### config.mk
export PLATFORM = asap7
export DESIGN_NAME = vend_change_controller_flat
export DESIGN_NICKNAME = d
export VERILOG_FILES = /design/src/rtl/vend_change_controller_if.sv /design/src/rtl/vend_change_controller.sv /design/src/flat_wrapper.sv
export SDC_FILE = /design/constraint.sdc
export NUM_CORES = 1
export LEC_CHECK = 0
export ABC_AREA = 1
export BUFFER_PORTS_ARGS = -buffer_cell BUFx4_ASAP7_75t_R
export CAP_MARGIN = 5
export CORE_UTILIZATION = 40
export CORNER = BC
export DETAILED_ROUTE_END_ITERATION = 8
export GPL_ROUTABILITY_DRIVEN = 0
export HOLD_SLACK_MARGIN = 8.0
export PLACE_DENSITY = 0.64
export SYNTH_ARGS = -nofsm -noshare
export SYNTH_HDL_FRONTEND = slang
export SYNTH_SLANG_ARGS = --single-unit
### constraint.sdc
# times in ps, capacitances in fF
create_clock -name clk -period 1160 [get_ports clk]
set_clock_uncertainty 20 [all_clocks]
set_input_delay 58 -clock clk [delete_from_list [all_inputs] [get_ports clk]]
set_output_delay 58 -clock clk [all_outputs]
set_load 2 [all_outputs]
### src/rtl/vend_change_controller_if.sv
// Handshake and status bundle between vend_change_controller and its neighbours.
// Defining VEND_STATS_EN adds the sales_cnt / change_cents statistics outputs.
interface vend_change_controller_if #(
  parameter int CREDIT_W = 8,
  parameter int INV_W    = 6
);
  logic                vend_req;
  logic [2:0]          vend_item;
  logic [CREDIT_W-1:0] credit;
  logic [CREDIT_W-1:0] price;
  logic                busy;
  logic                item_valid;
  logic [2:0]          item_sel;
  logic                item_ready;
  logic                coin_valid;
  logic [1:0]          coin_type;
  logic                coin_ready;
  logic                done;
  logic [1:0]          status;
  logic                refill_valid;
  logic [1:0]          refill_type;
  logic [INV_W-1:0]    inv_n;
  logic [INV_W-1:0]    inv_d;
  logic [INV_W-1:0]    inv_q;
`ifdef VEND_STATS_EN
  logic [15:0]         sales_cnt;
  logic [15:0]         change_cents;

  modport master (
    output vend_req, vend_item, credit, price, item_ready, coin_ready,
           refill_valid, refill_type,
    input  busy, item_valid, item_sel, coin_valid, coin_type, done, status,
           inv_n, inv_d, inv_q, sales_cnt, change_cents
  );

  modport slave (
    input  vend_req, vend_item, credit, price, item_ready, coin_ready,
           refill_valid, refill_type,
    output busy, item_valid, item_sel, coin_valid, coin_type, done, status,
           inv_n, inv_d, inv_q, sales_cnt, change_cents
  );
`else
  modport master (
    output vend_req, vend_item, credit, price, item_ready, coin_ready,
           refill_valid, refill_type,
    input  busy, item_valid, item_sel, coin_valid, coin_type, done, status,
           inv_n, inv_d, inv_q
  );

  modport slave (
    input  vend_req, vend_item, credit, price, item_ready, coin_ready,
           refill_valid, refill_type,
    output busy, item_valid, item_sel, coin_valid, coin_type, done, status,
           inv_n, inv_d, inv_q
  );
`endif
endinterface

### src/rtl/vend_change_controller.sv
// Vend transaction sequencer: credit check, greedy change planning, item release, coin issue.
// Optional VEND_STATS_EN adds sales and dispensed-change counters.
module vend_change_controller #(
  parameter int CREDIT_W = 8,
  parameter int INV_W    = 6,
  parameter int INIT_N   = 20,
  parameter int INIT_D   = 20,
  parameter int INIT_Q   = 20
) (
  input logic                  clk,
  input logic                  rst_n,
  vend_change_controller_if.slave bus
);

  typedef enum logic [2:0] {IDLE, CHECK, PLAN, ITEM, CHANGE, FINISH} state_t;

  localparam logic [1:0] ST_OK     = 2'b00;
  localparam logic [1:0] ST_CREDIT = 2'b01;
  localparam logic [1:0] ST_CHANGE = 2'b10;

  state_t              state_reg, state_next;
  logic [CREDIT_W-1:0] credit_reg, price_reg, rem_reg;
  logic [2:0]          item_reg;
  logic [1:0]          status_reg;

  // Index 0/1/2 = nickel/dime/quarter, matching the coin_type encoding.
  logic [2:0][INV_W-1:0] inv_vec;
  logic [2:0]            fit_vec;
  logic [2:0]            plan_nz;

  logic       pick_any, plan_take, plan_fail, plan_any, coin_hs;
  logic [1:0] pick_idx, coin_sel;
  logic       busy, item_valid, coin_valid, done;
  logic [1:0] coin_type;

  function automatic logic [CREDIT_W-1:0] coin_value(input logic [1:0] t);
    logic [CREDIT_W-1:0] v;
    case (t)
      2'd0:    v = CREDIT_W'(5);
      2'd1:    v = CREDIT_W'(10);
      default: v = CREDIT_W'(25);
    endcase
    return v;
  endfunction

  genvar gi;
  generate
    for (gi = 0; gi < 3; gi++) begin : g_coin
      localparam int         INIT_V = (gi == 0) ? INIT_N : (gi == 1) ? INIT_D : INIT_Q;
      localparam logic [1:0] TYPE   = 2'(gi);

      logic [INV_W-1:0] inv_reg, shadow_reg, plan_reg;

      always_ff @(posedge clk or negedge rst_n) begin
        if (!rst_n) begin
          inv_reg    <= INV_W'(INIT_V);
          shadow_reg <= '0;
          plan_reg   <= '0;
        end else begin
          // Refill only happens in IDLE and coin handshakes only in CHANGE.
          if (state_reg == IDLE && bus.refill_valid && bus.refill_type == TYPE) begin
            if (inv_reg != '1)
              inv_reg <= inv_reg + INV_W'(1);
          end else if (coin_hs && coin_sel == TYPE) begin
            inv_reg <= inv_reg - INV_W'(1);
          end

          if (state_reg == CHECK)
            shadow_reg <= inv_reg;
          else if (plan_take && pick_idx == TYPE)
            shadow_reg <= shadow_reg - INV_W'(1);

          if (plan_fail)
            plan_reg <= '0;
          else if (plan_take && pick_idx == TYPE)
            plan_reg <= plan_reg + INV_W'(1);
          else if (coin_hs && coin_sel == TYPE)
            plan_reg <= plan_reg - INV_W'(1);
        end
      end

      assign fit_vec[gi] = (shadow_reg != '0) && (rem_reg >= coin_value(TYPE));
      assign plan_nz[gi] = (plan_reg != '0);
      assign inv_vec[gi] = inv_reg;
    end
  endgenerate

  always_comb begin
    pick_any  = |fit_vec;
    pick_idx  = 2'd0;
    if (fit_vec[2])
      pick_idx = 2'd2;
    else if (fit_vec[1])
      pick_idx = 2'd1;

    plan_any = |plan_nz;
    coin_sel = 2'd0;
    if (plan_nz[2])
      coin_sel = 2'd2;
    else if (plan_nz[1])
      coin_sel = 2'd1;

    plan_take = (state_reg == PLAN) && (rem_reg != '0) && pick_any;
    plan_fail = (state_reg == PLAN) && (rem_reg != '0) && !pick_any;
    coin_hs   = (state_reg == CHANGE) && plan_any && bus.coin_ready;

    busy       = (state_reg != IDLE);
    item_valid = (state_reg == ITEM);
    coin_valid = (state_reg == CHANGE) && plan_any;
    coin_type  = coin_valid ? coin_sel : 2'd0;
    done       = (state_reg == FINISH);

    state_next = state_reg;
    case (state_reg)
      IDLE:    if (bus.vend_req) state_next = CHECK;
      CHECK:   state_next = (credit_reg < price_reg) ? FINISH : PLAN;
      PLAN: begin
        if (rem_reg == '0)
          state_next = ITEM;
        else if (plan_fail)
          state_next = FINISH;
      end
      ITEM:    if (bus.item_ready) state_next = CHANGE;
      CHANGE:  if (!plan_any) state_next = FINISH;
      FINISH:  state_next = IDLE;
      default: state_next = IDLE;
    endcase
  end

  // status only changes on the edge that enters FINISH, so it moves together with done.
  always_ff @(posedge clk or negedge rst_n) begin
    if (!rst_n) begin
      state_reg  <= IDLE;
      credit_reg <= '0;
      price_reg  <= '0;
      rem_reg    <= '0;
      item_reg   <= '0;
      status_reg <= ST_OK;
    end else begin
      state_reg <= state_next;
      case (state_reg)
        IDLE: begin
          if (bus.vend_req) begin
            credit_reg <= bus.credit;
            price_reg  <= bus.price;
            item_reg   <= bus.vend_item;
          end
        end
        CHECK: begin
          if (credit_reg < price_reg)
            status_reg <= ST_CREDIT;
          else
            rem_reg <= credit_reg - price_reg;
        end
        PLAN: begin
          if (plan_take)
            rem_reg <= rem_reg - coin_value(pick_idx);
          else if (plan_fail)
            status_reg <= ST_CHANGE;
        end
        CHANGE: begin
          if (!plan_any)
            status_reg <= ST_OK;
        end
        default: ;
      endcase
    end
  end

`ifdef VEND_STATS_EN
  logic [15:0] sales_reg, cents_reg;

  always_ff @(posedge clk or negedge rst_n) begin
    if (!rst_n) begin
      sales_reg <= '0;
      cents_reg <= '0;
    end else begin
      if (state_reg == FINISH && status_reg == ST_OK)
        sales_reg <= sales_reg + 16'd1;
      if (coin_hs)
        cents_reg <= cents_reg + 16'(coin_value(coin_sel));
    end
  end

  assign bus.sales_cnt    = sales_reg;
  assign bus.change_cents = cents_reg;
`endif

  assign bus.busy       = busy;
  assign bus.item_valid = item_valid;
  assign bus.item_sel   = item_reg;
  assign bus.coin_valid = coin_valid;
  assign bus.coin_type  = coin_type;
  assign bus.done       = done;
  assign bus.status     = status_reg;
  assign bus.inv_n      = inv_vec[0];
  assign bus.inv_d      = inv_vec[1];
  assign bus.inv_q      = inv_vec[2];

endmodule

### src/flat_wrapper.sv
// flat-port wrapper written by rule: the top's interface ports become plain ports
module vend_change_controller_flat 
#(
  parameter int CREDIT_W = 8,
  parameter int INV_W    = 6,
  parameter int INIT_N   = 20,
  parameter int INIT_D   = 20,
  parameter int INIT_Q   = 20
)
  (clk, rst_n, bus_vend_req, bus_vend_item, bus_credit, bus_price, bus_item_ready, bus_coin_ready, bus_refill_valid, bus_refill_type, bus_busy, bus_item_valid, bus_item_sel, bus_coin_valid, bus_coin_type, bus_done, bus_status, bus_inv_n, bus_inv_d, bus_inv_q);
  vend_change_controller_if #(.CREDIT_W(CREDIT_W), .INV_W(INV_W)) bus_i ();
  input logic clk;
  input logic rst_n;
  input wire logic [$bits(bus_i.vend_req)-1:0] bus_vend_req;
  input wire logic [$bits(bus_i.vend_item)-1:0] bus_vend_item;
  input wire logic [$bits(bus_i.credit)-1:0] bus_credit;
  input wire logic [$bits(bus_i.price)-1:0] bus_price;
  input wire logic [$bits(bus_i.item_ready)-1:0] bus_item_ready;
  input wire logic [$bits(bus_i.coin_ready)-1:0] bus_coin_ready;
  input wire logic [$bits(bus_i.refill_valid)-1:0] bus_refill_valid;
  input wire logic [$bits(bus_i.refill_type)-1:0] bus_refill_type;
  output wire logic [$bits(bus_i.busy)-1:0] bus_busy;
  output wire logic [$bits(bus_i.item_valid)-1:0] bus_item_valid;
  output wire logic [$bits(bus_i.item_sel)-1:0] bus_item_sel;
  output wire logic [$bits(bus_i.coin_valid)-1:0] bus_coin_valid;
  output wire logic [$bits(bus_i.coin_type)-1:0] bus_coin_type;
  output wire logic [$bits(bus_i.done)-1:0] bus_done;
  output wire logic [$bits(bus_i.status)-1:0] bus_status;
  output wire logic [$bits(bus_i.inv_n)-1:0] bus_inv_n;
  output wire logic [$bits(bus_i.inv_d)-1:0] bus_inv_d;
  output wire logic [$bits(bus_i.inv_q)-1:0] bus_inv_q;
  assign bus_i.vend_req = bus_vend_req;
  assign bus_i.vend_item = bus_vend_item;
  assign bus_i.credit = bus_credit;
  assign bus_i.price = bus_price;
  assign bus_i.item_ready = bus_item_ready;
  assign bus_i.coin_ready = bus_coin_ready;
  assign bus_i.refill_valid = bus_refill_valid;
  assign bus_i.refill_type = bus_refill_type;
  assign bus_busy = bus_i.busy;
  assign bus_item_valid = bus_i.item_valid;
  assign bus_item_sel = bus_i.item_sel;
  assign bus_coin_valid = bus_i.coin_valid;
  assign bus_coin_type = bus_i.coin_type;
  assign bus_done = bus_i.done;
  assign bus_status = bus_i.status;
  assign bus_inv_n = bus_i.inv_n;
  assign bus_inv_d = bus_i.inv_d;
  assign bus_inv_q = bus_i.inv_q;
  vend_change_controller #(.CREDIT_W(CREDIT_W), .INV_W(INV_W), .INIT_N(INIT_N), .INIT_D(INIT_D), .INIT_Q(INIT_Q)) u_core (.clk(clk), .rst_n(rst_n), .bus(bus_i));
endmodule
==> flow_summary.ini, run 1 <==
[critical_path]
end_kind = register
path_class = reg -> reg
worstPathArrival_ps = 456
worstReg2RegStart = u_core.price_reg[0]$_DFFE_PN0P_
worstPathMaxFanout = 11
cp_slowest_cell = DFFASRHQNx1
path_cells = NOR2x1 > FAx1 > INVx1 > AO22x1 > OA22x2 > FAx1 > INVx1 > FAx1 > INVx1 > FAx1 > FAx1 > OR4x1 > NAND2x1 > INVx1 > NOR2x1 > OAI21x1 > OAI21x1
critPathMostFrequentCell = FAx1
critical_path.max_stage_delay_ps = 51
crit_family = simple AND/OR/NAND/NOR gates
cp-startpoint = u_core.price_reg[0]$_DFFE_PN0P_
required_ps = 1176
critPathBufInv = 4
startpoint_type = register

[sta]
rsz0062_at_grt = no
max-slew-margin-rel_pct = 37.3
setup_viol = 0
finalSetupTns_ps = 0
finalMaxSlewViolations = 0
finalCritPeriodShare_pct = 38.0
max_freq_ghz = 2.27
period_needed_ps = 441
worst_slew_pin_slew_ps = 201
holdWs_ps = 12.9
hold_viol_final = 0

[power]
p_leak_nw = 52.6
p_per_area_nw_per_um2 = 8340
max-vdd-ir-drop_mv = 1.56

[routing]
drtIter0Drc = 100
route.detailed.drc = 0
drt-total-wl_um = 1610
ant_nets = 0
vias = 5833
wl_per_cell_um = 1.82
viasPerCell = 6.61
drt_first_pass_iters = 4

[synth]
syn_avg_cell_area_um2 = 0.136
netlist_area_um2 = 85.8
synth_seq_area_share_pct = 38.0
synthArstFlopShare_pct = 100
synthTopCellsByCount = INVx1, DFFASRHQNx1, NAND2x1, NOR2x1, AO21x1
synth_cells = 631
yosys-top-cells-area = DFFASRHQNx1, NAND2x1, XOR2x2, NOR2x1, AO21x1
synth_top_cell_by_area = DFFASRHQNx1
ys_types = 41
synth_flop_cell = DFFASRHQNx1
synth_compound_area_share_pct = 19.2
synthSimpleGateAreaFrac_pct = 23.8
synthAdderAreaFrac_pct = 4.04
synth_xor_area_share_pct = 7.51
synth_top_area_share_pct = 38.0
synth_comb_area_leader = simple AND/OR/NAND/NOR gates
yosysMostFrequentCell = INVx1
ys_ff_latch = 86
yosys_warnings = 1

[cells_and_area]
fin_nets = 816
area_growth_pct = 15.3
n_fill_cell = 1080
stdcell_area_um2 = 99.0
n_antenna_cell = 0
layout-drive-gt1-share_pct = 25.7

[placement]
io_buffers = 55
dpl.hpwl_um = 1240
placed_area_um2 = 96.8

[floorplanning]
dieArea_um2 = 277
die_x_um = 16.6
ioPinCount = 56
start_util_pct = 41.1
die_y_um = 16.6
rows = 53
design.core.area_um2 = 209

[global_routing]
grt_pass1_wl_um = 2660
grt_pass1_vias = 5447
grt_max_degree = 87
gr-total-overflow = 0
grtUsageTotal_pct = 7.23

[cts]
root_buffer = BUFx4
clockBufferDepth = 2
cts_num_sinks = 86
cts_tree = done
clkSlewWorstSetupHoldPaths_ps = 22
post-cts-setup-buffers = 0
numCtsBuffers = 9
insertion_delay_ps = 50
htreeDepth = 3

[status]
outcome = completed

[flow_run]
cap_violations = 0

[worst_hold_path]
hold_class = in -> async
==> routing by layer <==
metal / up-vias / GRT usage, % / wire length [µm]
M7: - / 0 / 0
M3: 269 / 15.1 / 829
M5: 0 / 2.02 / 44
M4: 49 / 1.46 / 94
M2: 3312 / 16.6 / 641
M6: 0 / 0 / 0
M1: 2203 / - / -
==> through the flow <==
| stage | power, W | utilization [%] | instances | worst slack (ps) |
|---|---|---|---|---|
| 2_1_floorplan | 0.000689 | - | 716 | 776 |
| 3_3_place_gp | 0.000755 | 46.4 | 859 | 730 |
| 3_5_place_dp | 0.000761 | 46.4 | 859 | 725 |
| 4_1_cts | 0.000829 | 47.4 | 883 | 720 |
| 5_1_grt | 0.000858 | 47.4 | 883 | 704 |
| 6_report | 0.000826 | 47.4 | 883 | 719 |
==> final cells by class <==
type / instances / area (µm²) / share of cell area (%)
timing repair buffer: 63 / 6.20 / 6.26
sequential: 86 / 32.6 / 32.9
inverter: 104 / 4.91 / 4.97
tie: 86 / 3.76 / 3.80
clock inverter: 6 / 0.525 / 0.530
multi-input combinational: 422 / 46.8 / 47.3
tap: 106 / 3.09 / 3.12
clock buffer: 10 / 1.09 / 1.11
==> cell families after synthesis <==
group                      Yosys count
and+or+nand+nor                    213
AOI/OAI and AO/OA                  152
buffers and inverters              122
DFF                                 86
xor gates and xnor gates            40
adders and majority gates           17
other                                1
==> path summary, 6_finish.rpt <==
check                           cells after the start  slack [ps]                            endpoint
worst max-delay path                               17         719       u_core.rem_reg[6]$_DFFE_PN0P_
worst min-delay path                                1          13     u_core.bus.inv_q[1]$_DFFE_PN0P_
worst max register to register                     17         719       u_core.rem_reg[6]$_DFFE_PN0P_
worst min register to register                      1          23       u_core.rem_reg[7]$_DFFE_PN0P_
max in group asynchronous                           1        1025     u_core.bus.inv_n[2]$_DFFE_PN1P_
min in group clk                                    3          13  u_core.bus.item_sel[2]$_DFFE_PN0P_
==> where the power goes <==
group	leakage (nW)	internal, W	switching (W)	total, W
logic	41.4	0.000247	0.000262	0.000509
clock network	1.23	0.0000260	0.0000422	0.0000682
registers	9.95	0.000186	0.0000619	0.000248
total	52.6	0.000459	0.000366	0.000826
==> worst reg2reg max path: stages (launching register included) <==
cell and delay, ps:
DFFASRHQNx1 51, NOR2x1 18, FAx1 19, INVx1 17
AO22x1 23, OA22x2 21, FAx1 16, INVx1 14
FAx1 17, INVx1 14, FAx1 25, FAx1 25
OR4x1 33, NAND2x1 39, INVx1 39, NOR2x1 17
OAI21x1 12, OAI21x1 8
==> placed cells by master, fill, tap and decap left out, drive strengths merged, types with 14 or more instances in the layout <==
cell and count:
AOI21 14, OAI21 28, XOR2 32, NAND2 71, OA21 25, TIEHI 86, NOR2 58, BUF 73
INV 110, AND2 20, AND3 42, AO21 54, DFFASRHQN 86, FA 17
==> what timing repair did <==
item                      CTS  global route
resized for setup           0             0
hold endpoints to repair    8             0
hold buffers                8             0
No activity file was read; power rests on OpenSTA's default activity.
==> run 2, diff against run 1 <==
PLACE_DENSITY = 0.66   (was 0.64)
clock period = 403 ps   (was 1160 ps; I/O delays follow)
==> run 2 against run 1 <==
  * Clock power rose to 3.1 times the previous value
  * Non-clock buffer count grew 88
  * First-iteration DRC count grew 35%
  * Highest routed layer unchanged
==> flow_summary.ini, run 2 (synthesis results as in run 1) <==
[status]
outcome = completed

[power]
pwr-share-seq_pct = 28.6
p_int_w = 0.00140
max-vdd-ir-drop_mv = 4.99
clockPowerShare_pct = 8.6
switching_share_pct = 43.6
p_leak_nw = 57.5
p_sw_w = 0.00109
combPwrFrac_pct = 62.8
p_per_area_nw_per_um2 = 23400

[critical_path]
critical_path.max_stage_delay_ps = 55
critPathBufInv = 4
required_ps = 419
end_kind = register
path_class = reg -> reg
r2r_setup_slack_ps = 13
cp_slowest_cell = DFFASRHQNx1
worstPathArrival_ps = 405
startpoint_type = register
crit_family = adder cells
path_cells = NOR2x2 > FAx1 > INVx1 > AO22x1 > OA22x2 > FAx1 > INVx1 > FAx1 > INVx1 > FAx1 > FAx1 > OR4x1 > NAND2x2 > BUFx3 > OAI21x1 > AO21x1 > OAI21x1
worstPathMaxFanout = 5
critPathMostFrequentCell = FAx1

[cells_and_area]
n_fill_cell = 1048
area_growth_pct = 23.7
final_cell_mix = INVx1, BUFx2, DFFASRHQNx1, TIEHIx1, BUFx4
layout.cells.non_filler = 971
fin_nets = 904
layout_commonest_cell = INVx1
n_antenna_cell = 0
layout-drive-gt1-share_pct = 33.8

[sta]
max_freq_ghz = 2.57
setup_viol = 0
finalCritPeriodShare_pct = 96.7
period_needed_ps = 390
worst_slew_pin_slew_ps = 162
postLayoutSetupSlackWorst_ps = 13.4
hold_viol_final = 0
finalMaxSlewViolations = 0
max-slew-margin-rel_pct = 49.4

[cts]
htreeDepth = 3
root_buffer = BUFx4
numCtsBuffers = 9
clockBufferDepth = 2
cts_num_sinks = 86
cts_tree = done
clkSlewWorstSetupHoldPaths_ps = 22
insertion_delay_ps = 50

[placement]
dpl.hpwl_um = 1260
place_inst = 864
place_ws_ps = 1.21
io_buffers = 55

[floorplanning]
die_x_um = 16.6
ioPinCount = 56
dieArea_um2 = 277
rows = 53
die_y_um = 16.6
design.core.area_um2 = 209
start_util_pct = 41.1

[routing]
ant_nets = 0
wl_per_cell_um = 1.82
wl_m3_um = 944
drt_first_pass_iters = 4
drt-total-wl_um = 1770
drtIter0Drc = 135
vias = 6211
route.detailed.drc = 0
wl_m2_um = 666
viasPerCell = 6.40
dr_wl_m4_um = 111
highest_layer = M5

[global_routing]
grtUsageTotal_pct = 7.98
grt_pass1_vias = 6103
grt_pass1_wl_um = 2920
grt_max_degree = 81
gr-total-overflow = 0

[flow_run]
cap_violations = 0

[worst_hold_path]
hold_class = in -> reg
[run 2: layer usage]
metal,track usage [%],up-vias
M1,-,2377
M2,17.8,3489
M3,17.3,291
M4,1.72,54
M5,1.81,0
M6,0,0
M7,0,-
[run 2: worst paths after layout]
| kind | from | end | cells after the start |
|---|---|---|---|
| setup reg to reg | u_core.price_reg[0]$_DFFE_PN0P_ | u_core.rem_reg[1]$_DFFE_PN0P_ | 17 |
| hold / removal | bus_coin_ready | u_core.g_coin[2].plan_reg[4]$_DFFE_PN0P_ | 6 |
| setup / recovery | u_core.price_reg[0]$_DFFE_PN0P_ | u_core.rem_reg[1]$_DFFE_PN0P_ | 17 |
| min in group asynchronous | rst_n | u_core.bus.inv_d[4]$_DFFE_PN1P_ | 6 |
| max in group asynchronous | rst_n | u_core.price_reg[1]$_DFFE_PN0P_ | 6 |
| hold reg to reg | u_core.rem_reg[7]$_DFFE_PN0P_ | u_core.rem_reg[7]$_DFFE_PN0P_ | 1 |
[run 2: area by class of cell]
class | count | area (µm²) | area share, %
clock buffer | 11 | 1.33 | 1.25
clock inverter | 5 | 0.671 | 0.632
inverter | 104 | 4.94 | 4.66
multi-input combinational | 422 | 46.9 | 44.2
sequential | 86 | 32.6 | 30.7
tap | 106 | 3.09 | 2.91
tie | 86 | 3.76 | 3.54
timing repair buffer | 151 | 12.9 | 12.1
[run 2: timing repair]
action / in CTS / in global routing
pin swaps: 0 / 5
setup endpoints to repair: 2 / 7
hold buffers: 89 / 0
endpoints found under the hold margin: 108 / 0
gates cloned: 0 / 0
setup buffers: 0 / 2
[run 2: stage by stage]
stage | hold slack (ps) | TNS (ps) | instance area (µm²) | util, % | total power [W]
final | 13.5 | 0 | 106 | 50.9 | 0.00249
after global placement | 21.9 | 0 | 97.2 | 46.6 | 0.00218
after global routing | 12.9 | -1.65 | 106 | 50.9 | 0.00259
after detailed placement | 19.7 | 0 | 97.2 | 46.6 | 0.00220
after CTS | 13.0 | 0 | 106 | 50.7 | 0.00248
after floorplan | -25.6 | 0 | 89.5 | - | 0.00198
[run 2: tightest hold or removal path: stages]
cell and delay, ps:
BUFx2 10, BUFx4 18, BUFx2 13, AND3x1 14, NOR2x1 14, OAI21x1 8
[run 2: power by group through the flow]
stage	Clock, W	Combinational (W)	Sequential [W]
global placement	0	0.00146	0.000718
CTS	0.000217	0.00155	0.000712
finish	0.000214	0.00156	0.000712
global route	0.000227	0.00163	0.000724
floorplan	0	0.00128	0.000699
detailed placement	0	0.00148	0.000722
==> run 3, diff against run 2 <==
CELL_PAD_IN_SITES_DETAIL_PLACEMENT = 0   (was unset)
CELL_PAD_IN_SITES_GLOBAL_PLACEMENT = 1   (was unset)
CTS_CLUSTER_SIZE = 40   (was unset)
PLACE_DENSITY = 0.78   (was 0.66)
clock period = 335 ps   (was 403 ps; I/O delays follow)
==> run 3 against run 2 <==
  * The run now ends with negative setup slack unresolved
  * Combinational power increased by 28%
  * Cell area is 2.2% higher
  * First-iteration DRC count rose by 26%
  * Cell count up 3.2%
  * Flip-flop and latch count is the same
  * Die area unchanged
  * Via count rose by 3.0%
  * Sequential power grew 16%
  * Clock-buffer cell count unchanged
  * Total power is 23% higher
  * Register-to-register slack got worse by 59 ps
  * Critical path type unchanged
==> flow_summary.ini, run 3 (synthesis results as in run 1) <==
[sta]
max_freq_ghz = 2.62
period_needed_ps = 381
postLayoutSetupSlackWorst_ps = -46.1
finalMaxSlewViolations = 0
hold_viol_final = 0
max-slew-margin-rel_pct = 25.1
setup_viol = 12
finalCritPeriodShare_pct = 114
rsz0062_at_grt = yes
worst_slew_pin_slew_ps = 240

[placement]
place_inst = 892
dpl.hpwl_um = 1310
placed_area_um2 = 99.7
io_buffers = 55
place_ws_ps = -45.2

[global_routing]
gr-total-overflow = 0
grt_max_degree = 66
grtUsageTotal_pct = 7.96
grt_pass1_vias = 6285
grt_pass1_wl_um = 2940

[critical_path]
end_kind = register
critPathMostFrequentCell = FAx1
critical_path.max_stage_delay_ps = 41
worstPathMaxFanout = 5
path_class = reg -> reg
startpoint_type = register
worstPathArrival_ps = 395
cp_slowest_cell = DFFASRHQNx1
path_cells = INVx1 > NOR2x1 > FAx1 > INVx1 > AO22x1 > OA22x2 > FAx1 > INVx1 > FAx1 > INVx1 > FAx1 > FAx1 > OR4x1 > NAND2x1 > BUFx6f > OAI21x1 > AO21x1 > OAI21x1
required_ps = 349

[floorplanning]
ioPinCount = 56
die_x_um = 16.6
design.core.area_um2 = 209
rows = 53
start_util_pct = 41.1
die_y_um = 16.6
dieArea_um2 = 277

[cells_and_area]
n_antenna_cell = 0
final_util_pct = 52.0
stdcell_area_um2 = 108
fin_nets = 937
area_growth_pct = 26.4
final_cell_mix = INVx1, BUFx2, DFFASRHQNx1, TIEHIx1, BUFx4
layout-drive-gt1-share_pct = 35.9
layout.cells.non_filler = 1002
n_fill_cell = 1094

[power]
max-vdd-ir-drop_mv = 5.28
p_per_area_nw_per_um2 = 28100
power_w = 0.00305
p_leak_nw = 59.9

[routing]
vias = 6398
viasPerCell = 6.39
drt_first_pass_iters = 4
drtIter0Drc = 170
route.detailed.drc = 0
ant_nets = 0
wl_per_cell_um = 1.78
drt-total-wl_um = 1790

[cts]
htreeDepth = 3
insertion_delay_ps = 49
numCtsBuffers = 9
cts_tree = done
clockBufferDepth = 2
root_buffer = BUFx4
cts_num_sinks = 86
clkSlewWorstSetupHoldPaths_ps = 21

[status]
violations = negative setup slack
outcome = complete, but fails checks

[worst_hold_path]
hold_class = in -> reg

[flow_run]
cap_violations = 0
==> run 3: changes by cell type in the layout (fill, tap and decap cells not counted), sizes merged <==
| cell | change |
|---|---|
| BUF | +33 |
| INV | -1 |
| CKINVDC | -1 |
==> run 3: path summary, 6_finish.rpt <==
kind	start	cells after the start	end	slack, ps
worst max register to register	u_core.credit_reg[0]$_DFFE_PN0P_	18	u_core.rem_reg[1]$_DFFE_PN0P_	-46
min in group asynchronous	rst_n	7	u_core.bus.inv_d[4]$_DFFE_PN1P_	15
worst min-delay path	bus_coin_ready	6	u_core.g_coin[2].plan_reg[4]$_DFFE_PN0P_	12
worst max-delay path	u_core.credit_reg[0]$_DFFE_PN0P_	18	u_core.rem_reg[1]$_DFFE_PN0P_	-46
max in group asynchronous	rst_n	7	u_core.bus.inv_n[2]$_DFFE_PN1P_	141
worst min register to register	u_core.rem_reg[7]$_DFFE_PN0P_	1	u_core.rem_reg[7]$_DFFE_PN0P_	24
==> run 3: power by group <==
| group | internal, W | switching (W) |
|---|---|---|
| combinational | 0.00100 | 0.000990 |
| sequential | 0.000646 | 0.000183 |
| clock | 0.0000963 | 0.000133 |
| total | 0.00174 | 0.00131 |
==> run 3: worst max-delay path: cells and delay by family (launching register included) <==
kind / cells / cell delay, ps
adders and majority gates: 5 / 97
buffers and inverters: 5 / 68
and+or+nand+nor: 3 / 62
DFF: 1 / 41
AOI/OAI and AO/OA: 5 / 74
==> run 3: layout make-up <==
type | count | area [µm²] | share of cell area, %
inverter | 104 | 4.94 | 4.56
sequential | 86 | 32.6 | 30.1
tie | 86 | 3.76 | 3.47
clock buffer | 11 | 1.27 | 1.17
timing repair buffer | 184 | 15.7 | 14.4
tap | 106 | 3.09 | 2.85
multi-input combinational | 422 | 46.9 | 43.2
clock inverter | 3 | 0.248 | 0.228
==> run 3: per-layer routing <==
metal	GRT usage [%]	part of all wire, %	wire [µm]
M7	0	0	0
M6	0	0	0
M5	1.80	2.4	42
M4	1.63	6.6	117
M3	17.6	54	960
M2	17.5	37	664
==> run 3: metrics by stage <==
step           setup TNS (ps)  hold slack [ps]
2_1_floorplan            -304            -29.0
3_3_place_gp             -346             18.6
3_5_place_dp             -367             18.6
4_1_cts                  -443             10.4
5_1_grt                  -632             10.9
6_report                 -430             11.9
==> run 3: what timing repair did <==
item / in CTS / in global routing
setup buffers: 4 / 2
setup endpoints to repair: 12 / 13
pin swaps: 10 / 5
endpoints found under the hold margin: 95 / 0
hold buffers: 92 / 0
gates resized for setup: 1 / 2
